## src/rtl/s_mix_pipe.sv

```systemverilog
// Two-stage valid/ready byte-mixing pipeline: each 32-bit lane {A0,A1,A2,A3} -> xt(A1^A2)^A0^A2^A3.
// Optional output chaining (XOR with the previous transferred byte) is built when S_MIX_CHAIN_EN is defined.
module s_mix_pipe #(
  parameter int unsigned LANES = 4,
  parameter logic [7:0]  POLY  = 8'h1B,
  parameter int unsigned CNT_W = 16
) (
  input  logic                 clk,
  input  logic                 rst,
  input  logic                 in_valid,
  output logic                 in_ready,
  input  logic [32*LANES-1:0]  in_data,
  output logic                 out_valid,
  input  logic                 out_ready,
  output logic [8*LANES-1:0]   out_data,
  input  logic                 chain_en,
  input  logic                 chain_load,
  input  logic [8*LANES-1:0]   chain_iv,
  output logic [CNT_W-1:0]     word_count
);

  function automatic logic [7:0] xt(input logic [7:0] v);
    xt = {v[6:0], 1'b0} ^ (v[7] ? POLY : 8'h00);
  endfunction

  logic                 s1_valid_q, s1_valid_d;
  logic [8*LANES-1:0]   s1_x_q, s1_x_d;
  logic [8*LANES-1:0]   s1_y_q, s1_y_d;
  logic                 s2_valid_q, s2_valid_d;
  logic [8*LANES-1:0]   s2_m_q, s2_m_d;
  logic [CNT_W-1:0]     word_count_q, word_count_d;
  logic                 s1_advance, s2_advance, in_fire, out_fire;

  always_comb begin
    s2_advance = !s2_valid_q | out_ready;
    s1_advance = !s1_valid_q | s2_advance;
    in_fire    = in_valid & s1_advance;
    out_fire   = s2_valid_q & out_ready;

    s1_valid_d = s1_advance ? in_valid : s1_valid_q;
    s1_x_d     = s1_x_q;
    s1_y_d     = s1_y_q;
    if (in_fire) begin
      for (int unsigned i = 0; i < LANES; i++) begin
        s1_x_d[8*i +: 8] = in_data[32*i+16 +: 8] ^ in_data[32*i+8 +: 8];
        s1_y_d[8*i +: 8] = in_data[32*i+24 +: 8] ^ in_data[32*i+8 +: 8]
                         ^ in_data[32*i +: 8];
      end
    end

    s2_valid_d = s2_advance ? s1_valid_q : s2_valid_q;
    s2_m_d     = s2_m_q;
    if (s2_advance & s1_valid_q) begin
      for (int unsigned i = 0; i < LANES; i++) begin
        s2_m_d[8*i +: 8] = xt(s1_x_q[8*i +: 8]) ^ s1_y_q[8*i +: 8];
      end
    end

    word_count_d = word_count_q + CNT_W'(out_fire);
  end

  // Data registers carry no reset; only valid flags, the counter and chain state do.
  always_ff @(posedge clk) begin
    s1_x_q <= s1_x_d;
    s1_y_q <= s1_y_d;
    s2_m_q <= s2_m_d;
  end

  always_ff @(posedge clk) begin
    if (rst) begin
      s1_valid_q   <= 1'b0;
      s2_valid_q   <= 1'b0;
      word_count_q <= '0;
    end else begin
      s1_valid_q   <= s1_valid_d;
      s2_valid_q   <= s2_valid_d;
      word_count_q <= word_count_d;
    end
  end

`ifdef S_MIX_CHAIN_EN
  logic [8*LANES-1:0] chain_q, chain_d;

  // A same-cycle load wins over the transfer update; the transferred byte still used the old value.
  always_comb begin
    out_data = chain_en ? (s2_m_q ^ chain_q) : s2_m_q;
    chain_d  = chain_q;
    if (chain_load)
      chain_d = chain_iv;
    else if (out_fire & chain_en)
      chain_d = out_data;
  end

  always_ff @(posedge clk) begin
    if (rst) chain_q <= '0;
    else     chain_q <= chain_d;
  end
`else
  logic unused_chain;
  assign unused_chain = ^{chain_en, chain_load, chain_iv};
  assign out_data     = s2_m_q;
`endif

  assign in_ready   = s1_advance;
  assign out_valid  = s2_valid_q;
  assign word_count = word_count_q;

endmodule

```

## config.mk

```make
export PLATFORM = ihp-sg13g2
export DESIGN_NAME = s_mix_pipe
export DESIGN_NICKNAME = d
export VERILOG_FILES = /design/src/rtl/s_mix_pipe.sv
export SDC_FILE = /design/constraint.sdc
export NUM_CORES = 1
export LEC_CHECK = 0
export BUFFER_PORTS_ARGS = -buffer_cell sg13g2_buf_2
export CAP_MARGIN = 20
export CORE_ASPECT_RATIO = 1.75
export CORE_UTILIZATION = 33
export DETAILED_ROUTE_END_ITERATION = 12
export SLEW_MARGIN = 20
export SYNTH_ARGS = -nofsm -noshare
export SYNTH_HDL_FRONTEND = slang
export SYNTH_SLANG_ARGS = --single-unit
```

## constraint.sdc

```tcl
create_clock -name clk -period 1.9 [get_ports clk]
set_input_delay 0.475 -clock clk [delete_from_list [all_inputs] [get_ports clk]]
set_output_delay 0.475 -clock clk [all_outputs]
set_load 0.01 [all_outputs]
```

; ---- Yosys cells after proc, flatten, opt, wreduce, memory -nomap -nowiden
; Cells that the tools add are included.
[classes]
mux = 4
bitwise = 25
addsub = 1
reduce_logical = 2
[op_table]
columns = cell, n
row1 = $xor 8x8->8, 16
row2 = $xor 8x5->8, 4
row3 = $mux 5, 4
row4 = $add 16x1->16, 1
row5 = $and 1x1->1, 3
row6 = $logic_not 1->1, 2
row7 = $or 1x1->1, 2
[word_totals]
out_inout_bits = 50
input_bits = 166
wordCells = 38
regBits = 114

; ---- Depth between registers and ports, before layout
; Gate-level depths: netlist (run 1).
[logic_depth]
word_depth = 4
depth_mapped = 6

; ---- Worst setup path after synthesis (run 1)
; OpenSTA, ideal clock, no wires.
[synth_path]
path_kind = in2reg
startpoint = in out_ready
endpoint = reg word_count_q[12], in the netlist word_count[12]
path_slack_ns = 0.622
setup_time_ns = 0.126
arrival_time_ns = 1.152
cell_stages = 6
path_cell_list = and4_1 > buf_8 > and4_1 > buf_8 > nand4_1 > a21oi_1
[synth_between]
elab_chain_cells = 2
[synth_lines]
columns = item, line_no
row1 = from (decl), 14  ; input logic out_ready,
row2 = $and 1x1->1, 38  ; out_fire = s2_valid_q & out_ready;
row3 = $add 16x1->16, 59  ; word_count_d = word_count_q + CNT_W'(out_fire);
row4 = to (signal assigned), 77  ; word_count_q <= word_count_d;
row5 = to (decl), 31  ; logic [CNT_W-1:0] word_count_q, word_count_d;
; No other way between the ends.
; A chain may end at the register's enable or synchronous reset.

; ---- Final worst setup path (run 1)
[layout_path]
startpoint = reg s2_valid_q, in the netlist out_valid
endpoint = out in_ready
[layout_between]
elab_chain_cells = 3
[layout_lines]
columns = item, line_no
row1 = from (decl), 29  ; logic s2_valid_q, s2_valid_d;
row2 = from (signal assigned), 76  ; s2_valid_q <= s2_valid_d;
row3 = $logic_not 1->1, 35  ; s2_advance = !s2_valid_q | out_ready;
row4 = $or 1x1->1, 35
row5 = $or 1x1->1, 36  ; s1_advance = !s1_valid_q | s2_advance;
row6 = to (decl), 11  ; output logic in_ready,
; No other way between the ends.

==> flow_summary_export.csv, run 1 <==
group,metric,value,unit
status,status,"finished, violations left",
status,violations,"fanout limit",
synth,yosysWarnings,1,
route,viasPerCell,4.722,
floorplanning,die_width,168.8,microns
grt,grt_pass1_vias,4690,
synth,yosysUniqueCellTypes,27,
pwr,p_sw_frac,0.1883,
clocking,tritoncts,"done",
sta,setup_viol,0,
grt,gr-total-overflow,0,
route,vias,4330,
synth,synth.avg_cell_area,18.74,sq um
sta,relSlewSlack,0.8395,
cells_and_area,final_area,14360,sq um
cells_and_area,fin_util,0.4669,
floorplanning,io_pins,216,
route,drc,0,
worst_setup_path,critPathTopFamily,"flip-flops",
pwr,pwr-share-clk,0.423,
grt,grt_max_degree,17,
floorplanning,core_area,30770,sq um
placed_design,place_area,12780,sq um
synth,syn_area,10350,sq um
floorplanning,start_util,0.3362,
pwr,pwr_density_cell,574.5,nW/um^2
sta,fmax,0.6928,GHz
clocking,hold_buffers,0,
synth,synth.area.mux_share,0.001754,
clocking,cts_sinks,114,
placed_design,dpl.hpwl,15700,microns
pwr,leakage,1121,nW
pwr,combPwrFrac,0.105,
sta,drv_fanout,1,
cells_and_area,fillers,1825,
grt,grt_pass1_wl,30470,microns
route,ant_nets,0,
clocking,clock_latency,0.36,ns
sta,worst_pin_slew,0.4025,ns
pwr,power_frac_seq,0.472,
pwr,power.switching,1.554,mW
synth,synth_compound_area_frac,0.09646,
floorplanning,fp.dieH,269.2,microns
floorplanning,nWellTaps,0,
pwr,internal-power,6.697,mW
synth,synthXorXnorAreaFrac,0.2090,
synth,syn_inst,552,
worst_setup_path,crit_fanout,7,
worst_setup_path,end_kind,"primary output",
synth,yosys.area_share.simple,0.1103,
route,drt-total-wl,19750,microns
floorplanning,dieArea,45460,sq um
placed_design,place.gp.congestion,0.5464,
sta,final_max_slew_viol_count,0,
sta,hold_viol_final,0,
sta,skew,0.007196,ns
cells_and_area,diodes,0,
worst_setup_path,critPathRequiredTime,1.42,ns
cells_and_area,nets,1071,
run,drv_cap,0,
route,drt_first_pass_iters,3,
sta,finalCritPeriodShare,0.7597,
worst_setup_path,slowest_stage,"dfrbpq_1",
synth,synth_comb_area_leader,"XOR/XNOR gates",
sta,rsz0062_at_grt,"false",
worst_hold_path,hp-class,"reg -> reg",
cells_and_area,syn2layout_area_growth,38.85,%
worst_setup_path,worstPathArrival,0.97,ns
worst_setup_path,critPathBufInv,1,
floorplanning,rows,61,
route,wire_per_inst,21.54,microns
clocking,clk_pin_slew,0.02,ns
pwr,vdd_drop_max,13.22,mV
worst_setup_path,crit_type,"reg -> out",
synth,yosysSeqAreaShare,0.5398,
clocking,cts_buffers,49,
cells_and_area,drive_above_1_share,0.2726,
synth,ys_ff_latch,114,
sta,min_period,1.443,ns
clocking,cts_resized,0,
sta,hold_ws,0.2790,ns
worst_setup_path,cp_cell_sequence,"nand3b_1, buf_2",
worst_setup_path,crit_path_start_kind,"register",
clocking,cts_max_level,5,
worst_setup_path,critical_path.max_stage_delay,0.26,ns
cells_and_area,multi_input_area,4320,sq um
clocking,post-cts-setup-buffers,0,
route,initialDrtViolationCount,115,
grt,grt_usage,0.06016,
sta,finalSetupTns,0,ns
cells_and_area,seqCellArea,5585,sq um
clocking,ctsLongestPathBuffers,3,
grt,antenna_found_initial,0,
clocking,cts_root_buf,"buf_8",
placed_design,port_buffers,181,
==> per-stage QoR <==
| step | cells | setup slack, ns | power (mW) |
|---|---|---|---|
| floorplan | 665 | 0.6216 | 4.383 |
| finish | 917 | 0.4566 | 8.252 |
| global placement | 854 | 0.2720 | 4.781 |
| detailed placement | 854 | 0.2289 | 4.805 |
| CTS | 917 | 0.4374 | 8.333 |
| global route | 917 | 0.3265 | 8.622 |
==> placed cells by master, fill, tap and decap left out, types with 5 or more instances in the layout <==
| cell | instances |
|---|---|
| buf_16 | 16 |
| tiehi | 114 |
| xnor2_1 | 100 |
| nand4_1 | 7 |
| nand3_1 | 5 |
| inv_1 | 18 |
| nand2_1 | 102 |
| buf_8 | 37 |
| a21oi_1 | 8 |
| dfrbpq_1 | 114 |
| buf_2 | 191 |
| buf_1 | 26 |
| o21ai_1 | 102 |
| xor2_1 | 49 |
| nor2_1 | 10 |
==> layer usage <==
metal	routed length, microns	up-vias	GRT usage
Metal1	-	2498	-
Metal2	11050	1822	0.1504
Metal3	8686	10	0.09559
Metal4	12	0	0
Metal5	0	-	0
==> flip-flops by register name (all words and copies together), names as in the netlist <==
signal,cells
s1_x_q,32
out_valid,1
out_data,32
s1_valid_q,1
s1_y_q,32
word_count,16
==> worst paths after layout <==
kind	start	cells after the start	endpoint	slack (ns)
worst max register to register	out_valid$_SDFFE_PP0P_	6	s1_x_q[9]$_DFFE_PP_	0.52
worst min register to register	out_data[17]$_DFFE_PP_	2	out_data[17]$_DFFE_PP_	0.28
worst min-delay path	out_data[17]$_DFFE_PP_	2	out_data[17]$_DFFE_PP_	0.28
worst max-delay path	out_valid$_SDFFE_PP0P_	2	in_ready	0.46
==> worst reg2reg max path, stage by stage (launching register included) <==
cell	delay, ns
dfrbpq_1	0.26
nand3b_1	0.21
nand2_1	0.31
buf_4	0.20
buf_1	0.15
nand2_1	0.09
o21ai_1	0.04
==> cell usage after synthesis <==
library cell    n  area share
nand2b_2        1      0.0014
nand3b_1        3      0.0037
and4_2          1      0.0016
nor2b_1         1     0.00088
and2_1          1     0.00088
buf_4          10       0.014
a21oi_1         8      0.0070
and2_2          2      0.0021
xnor2_1       100        0.14
and4_1          2      0.0028
xor2_1         49       0.069
inv_1           4      0.0021
or2_1           1     0.00088
buf_2           7      0.0061
buf_1          12      0.0084
tiehi           1     0.00070
or3_1           3      0.0037
mux2_1          1      0.0018
nand4_1         7      0.0074
o21ai_1       102       0.089
nor2_1         10      0.0070
nand3_1         5      0.0044
buf_16          1      0.0044
dfrbpq_1      114        0.54
buf_8           3      0.0068
nor4_2          1      0.0021
nand2_1       102       0.072
==> power by group through the flow <==
stage | clock network, mW | logic [mW] | registers (mW)
after global routing | 3.71 | 0.984 | 3.93
after global placement | 0 | 0.870 | 3.91
final | 3.49 | 0.867 | 3.89
after CTS | 3.55 | 0.883 | 3.90
after floorplan | 0 | 0.468 | 3.92
after detailed placement | 0 | 0.880 | 3.92
==> cells by family after synthesis <==
logic type,count (synthesis)
AOI/OAI and AO/OA,110
xor gates and xnor gates,149
buffers and inverters,37
DFF,114
muxes,1
other,1
and+or+nand+nor,140
==> final cells by class <==
type,count,area share
inverter,4,0.001516
clock buffer,49,0.1047
multi-input combinational,400,0.3007
clock inverter,14,0.005305
tie,114,0.05760
sequential,114,0.3888
timing repair buffer,222,0.1413
Note: power is estimated with default switching activity, not from simulation.
==> run 2: changes to the inputs <==
clock period = 1.2 ns   (was 1.9 ns; I/O delays follow)
==> run 2 against run 1 <==
The run still ends with fanout limit unresolved; global-route usage about the same; combinational power up 63%; wire length up 0.43%; power up 58%; critical path depth up 1; utilization up 1.0 points; clock power up 57%; via count up 1.7%; die area unchanged; highest routed layer unchanged.
==> flow_summary_export.csv, run 2 (synthesis gave the netlist of run 1 again) <==
group,metric,value,unit
status,status,"finished, violations left",
status,violations,"fanout limit",
worst_hold_path,hold_start,"rst",
sta,rsz0062_at_grt,"true",
clocking,clock_latency,0.36,ns
sta,drv_fanout,1,
clocking,tritoncts,"done",
cells_and_area,fillers,1808,
grt,grt_usage,0.06005,
worst_setup_path,critPathRequiredTime,0.90,ns
floorplanning,nWellTaps,0,
sta,final_max_slew_viol_count,0,
worst_setup_path,crit_path_start_kind,"register",
clocking,cts_sinks,114,
pwr,pwr-share-clk,0.420,
worst_setup_path,end_kind,"primary output",
worst_setup_path,critPathTopFamily,"flip-flops",
route,drc,0,
worst_setup_path,crit_cells,3,
sta,worst_slack,0.06358,ns
pwr,internal-power,10.63,mW
pwr,pwr_density_cell,889.3,nW/um^2
clocking,ctsLongestPathBuffers,3,
sta,worst_pin_slew,0.1995,ns
pwr,p_total,13.05,mW
placed_design,port_buffers,181,
grt,grt_pass1_vias,4630,
worst_setup_path,crit_type,"reg -> out",
placed_design,dp_slack,-0.009868,ns
sta,fmax,0.8800,GHz
worst_setup_path,slowest_stage,"dfrbpq_1",
grt,gr-total-overflow,0,
sta,setup_viol,0,
pwr,power.switching,2.421,mW
floorplanning,fp.dieH,269.2,microns
route,wire_per_inst,21.10,microns
cells_and_area,fin_util,0.4771,
worst_setup_path,cp_cell_sequence,"nand3b_1, buf_2, buf_2",
cells_and_area,mostFrequentLayoutCell,"buf_2",
worst_setup_path,r2r.worst_path.cells,11,
route,drt-total-wl,19830,microns
sta,skew,0.002423,ns
worst_setup_path,crit_path_frequent_cell,"buf_2",
pwr,vdd_drop_max,54.94,mV
worst_setup_path,critical_path.max_stage_delay,0.19,ns
clocking,cts_root_buf,"buf_8",
sta,hold_ws,0.1143,ns
floorplanning,start_util,0.3362,
clocking,clk_pin_slew,0.02,ns
placed_design,dpl.hpwl,15870,microns
worst_setup_path,worstPathArrival,0.84,ns
floorplanning,die_width,168.8,microns
worst_setup_path,crit_path_start,"s1_valid_q$_SDFFE_PP0P_",
sta,hold_viol_final,0,
sta,relSlewSlack,0.9204,
pwr,power_frac_seq,0.472,
cells_and_area,drive_above_1_share,0.2798,
grt,grt_max_degree,17,
clocking,cts_buffers,49,
placed_design,place.gp.congestion,0.5473,
pwr,combPwrFrac,0.108,
worst_setup_path,critPathBufInv,2,
floorplanning,io_pins,216,
sta,finalSetupTns,0,ns
floorplanning,rows,61,
cells_and_area,syn2layout_area_growth,41.90,%
grt,grt_pass1_wl,30540,microns
cells_and_area,final_cell_mix,"buf_2, tiehi, dfrbpq_1, nand2_1, o21ai_1",
route,vias,4403,
cells_and_area,final_cells,940,
cells_and_area,diodes,0,
sta,min_period,1.136,ns
worst_hold_path,hp-class,"in -> reg",
run,drv_cap,0,
route,viasPerCell,4.684,
placed_design,place_area,13010,sq um
worst_setup_path,crit_fanout,3,
floorplanning,core_area,30770,sq um
route,ant_nets,0,
cells_and_area,final_area,14680,sq um
floorplanning,dieArea,45460,sq um
worst_setup_path,timing.rr.start,"s1_valid_q$_SDFFE_PP0P_",
clocking,cts_max_level,5,
worst_hold_path,hold_depth,2,
placed_design,placedCellCount,865,
sta,finalCritPeriodShare,0.9470,
cells_and_area,nets,1094,
route,drt_first_pass_iters,4,
grt,antenna_found_initial,0,
pwr,p_sw_frac,0.1854,
route,initialDrtViolationCount,141,
pwr,leakage,1109,nW
## run 2: changes by cell type in the layout (fill, tap and decap cells not counted)
cell | before | now
dfrbpq_2 | 0 | 1
buf_4 | 1 | 4
dfrbpq_1 | 114 | 113
buf_1 | 26 | 37
buf_2 | 191 | 194
buf_8 | 37 | 42
buf_16 | 16 | 17
## run 2: repair_timing
item / 4_1_cts / 5_1_grt
hold buffers: 0 / 0
pin swaps: 0 / 1
endpoints found under the setup margin: 1 / 2
resized for setup: 1 / 2
setup buffers: 0 / 12
## run 2: path summary, 6_finish.rpt
kind                                             endpoint  slack [ns]
worst min register to register     out_data[26]$_DFFE_PP_        0.28
worst min-delay path            word_count[14]$_SDFF_PP0_        0.11
worst max-delay path                             in_ready        0.06
worst max register to register    s1_valid_q$_SDFFE_PP0P_        0.08
## run 2: layout make-up
cell class | count | area [sq um] | share of cell area
Inverter | 4 | 21.77 | 0.001483
Timing Repair Buffer | 245 | 2344 | 0.1597
Multi-Input combinational cell | 400 | 4320 | 0.2943
Tie cell | 114 | 827.4 | 0.05636
Clock buffer | 49 | 1504 | 0.1025
Clock inverter | 14 | 76.20 | 0.005191
Sequential cell | 114 | 5587 | 0.3805
## run 2: per-layer routing
metal	GRT usage	routed length, microns	vias up
Metal2	0.1557	11450	1825
Metal4	0	81	0
Metal3	0.09114	8304	30
Metal1	-	-	2548
Metal5	0	0	-
## run 2: power by group through the flow
stage	clock, mW	combinational, mW	sequential [mW]
2_1_floorplan	0	0.740	6.20
3_3_place_gp	0	1.42	6.19
3_5_place_dp	0	1.43	6.21
4_1_cts	5.57	1.44	6.18
5_1_grt	5.79	1.60	6.22
6_report	5.48	1.41	6.16
## run 2: worst reg2reg max path: stages (launching register included)
cell and delay [ns]:
dfrbpq_1 0.19, nand3b_1 0.11, buf_2 0.10, buf_1 0.06
buf_1 0.06, buf_1 0.07, buf_1 0.07, buf_1 0.07
buf_1 0.06, buf_1 0.06, buf_1 0.06, a21oi_1 0.08
==> run 3: changes to the inputs <==
CORE_ASPECT_RATIO = 1.1   (was 1.75)
CTS_BUF_LIST = sg13g2_buf_2   (was default)
PLACE_DENSITY_LB_ADDON = 0.08   (was default)
==> run 3 against run 2 <==
The flow still finishes with violations (fanout limit); setup slack gained 0.0096 ns; non-clock buffer count decreased by 3; highest routed layer unchanged; flip-flop and latch count unchanged; via count fell by 1.7%; combinational power barely moved.
==> flow_summary_export.csv, run 3 (synthesis gave the netlist of run 1 again) <==
group,metric,value,unit
pwr,vdd_drop_max,8.337,mV
sta,worst_pin_slew,0.2310,ns
sta,rsz0062_at_grt,"true",
grt,gr-total-overflow,0,
worst_setup_path,slowest_stage,"dfrbpq_2",
route,ant_nets,0,
worst_setup_path,cp_cell_sequence,"nand3b_1, buf_2",
placed_design,place_area,13060,sq um
worst_setup_path,critPathRequiredTime,0.90,ns
floorplanning,rows,48,
sta,finalCritPeriodShare,0.9390,
placed_design,port_buffers,181,
cells_and_area,final_area,13710,sq um
worst_setup_path,crit_path_start_kind,"register",
worst_setup_path,end_kind,"primary output",
worst_setup_path,critPathTopFamily,"flip-flops",
cells_and_area,mostFrequentLayoutCell,"buf_2",
run,drv_cap,0,
route,viasPerCell,4.617,
sta,drv_fanout,1,
floorplanning,core_area,30570,sq um
pwr,power.switching,1.936,mW
grt,grt_pass1_wl,30330,microns
cells_and_area,diodes,0,
worst_setup_path,critical_path.max_stage_delay,0.20,ns
clocking,tritoncts,"done",
route,wire_per_inst,21.39,microns
pwr,combPwrFrac,0.151,
sta,hold_ws,0.08023,ns
status,violations,"fanout limit",
cells_and_area,drive_above_1_share,0.2903,
status,status,"finished, violations left",
pwr,p_sw_frac,0.2057,
worst_setup_path,crit_fanout,2,
pwr,p_total,9.410,mW
route,initialDrtViolationCount,130,
sta,fmax,0.8874,GHz
clocking,cts_root_buf,"buf_2",
sta,worst_slack,0.07314,ns
clocking,cts_max_level,5,
route,drt-total-wl,20040,microns
pwr,internal-power,7.473,mW
cells_and_area,syn2layout_area_growth,32.50,%
grt,grt_usage,0.05969,
floorplanning,start_util,0.3384,
cells_and_area,nets,1091,
worst_setup_path,worstPathArrival,0.83,ns
route,vias,4326,
sta,final_max_slew_viol_count,0,
placed_design,placedCellCount,865,
clocking,cts_buffers,49,
grt,grt_max_degree,17,
pwr,power_frac_seq,0.651,
cells_and_area,multi_input_area,4320,sq um
worst_hold_path,hp-class,"in -> reg",
placed_design,place.gp.congestion,0.5630,
clocking,clk_pin_slew,0.05,ns
clocking,ctsLongestPathBuffers,3,
placed_design,dpl.hpwl,16030,microns
sta,skew,0.01166,ns
pwr,pwr-share-clk,0.197,
floorplanning,dieArea,44980,sq um
sta,hold_viol_final,0,
sta,relSlewSlack,0.9079,
cells_and_area,fin_util,0.4484,
cells_and_area,final_cell_mix,"buf_2, tiehi, dfrbpq_1, nand2_1, o21ai_1",
floorplanning,nWellTaps,0,
clocking,clock_latency,0.42,ns
grt,grt_pass1_vias,4786,
sta,setup_viol,0,
route,drt_first_pass_iters,4,
route,drc,0,
pwr,pwr_density_cell,686.5,nW/um^2
floorplanning,fp.dieH,220.7,microns
cells_and_area,seqCellArea,5596,sq um
worst_setup_path,critPathBufInv,1,
sta,min_period,1.127,ns
floorplanning,die_width,203.8,microns
grt,antenna_found_initial,0,
cells_and_area,fillers,1882,
worst_setup_path,crit_type,"reg -> out",
clocking,cts_sinks,114,
sta,finalSetupTns,0,ns
placed_design,dp_slack,-0.01975,ns
pwr,leakage,1119,nW
cells_and_area,final_cells,937,
floorplanning,io_pins,216,
==> run 3: changes by cell type in the layout (fill, tap and decap cells not counted), moves of 5 or more <==
| cell | change |
|---|---|
| dfrbpq_2 | +5 |
| dfrbpq_1 | -5 |
| buf_8 | -25 |
| buf_1 | -9 |
| buf_16 | -17 |
| buf_2 | +47 |
==> run 3: layer usage <==
layer / wire (microns) / GRT usage / up-vias
Metal1: - / - / 2529
Metal2: 11150 / 0.1464 / 1785
Metal3: 8830 / 0.09766 / 12
Metal4: 55 / 0 / 0
Metal5: 0 / 0 / -
==> run 3: path summary, 6_finish.rpt <==
kind                           from                        end  slack [ns]  depth (start not counted)
max reg2reg  out_valid$_SDFFE_PP0P_  word_count[10]$_SDFF_PP0_        0.09                          6
max          out_valid$_SDFFE_PP0P_                   in_ready        0.07                          2
min                     in_data[29]        s1_y_q[5]$_DFFE_PP_        0.08                          3
min reg2reg  out_data[17]$_DFFE_PP_     out_data[17]$_DFFE_PP_        0.28                          2
==> run 3: area by class of cell <==
cell class | instances | share of cell area
clock buffers | 49 | 0.03243
clock inverters | 14 | 0.005559
inverters | 4 | 0.001588
multi-input cells | 400 | 0.3152
flip-flops and latches | 114 | 0.4082
tie cells | 114 | 0.06036
repair buffers | 242 | 0.1767
==> run 3: worst reg2reg max path: cells and delay by family (launching register included) <==
| kind | cells | stage delay [ns] |
|---|---|---|
| AND/OR/NAND/NOR | 2 | 0.35 |
| AO/OA/AOI/OAI | 2 | 0.24 |
| buffers and inverters | 2 | 0.21 |
| flip-flops | 1 | 0.20 |
==> run 3: what timing repair did <==
action,in CTS,in global routing
cloned,0,0
endpoints found under the hold margin,0,2
setup buffers,3,5
setup endpoints to repair,3,8
gates resized for setup,3,10
pin swaps,1,0
hold buffers,0,2
==> run 3: power groups by stage <==
stage                     clock (mW)  combinational, mW  sequential, mW
after floorplan                    0              0.740            6.20
after global placement             0               1.41            6.20
after detailed placement           0               1.43            6.21
after CTS                       1.92               1.44            6.14
after global routing            2.14               1.59            6.18
final                           1.86               1.42            6.13
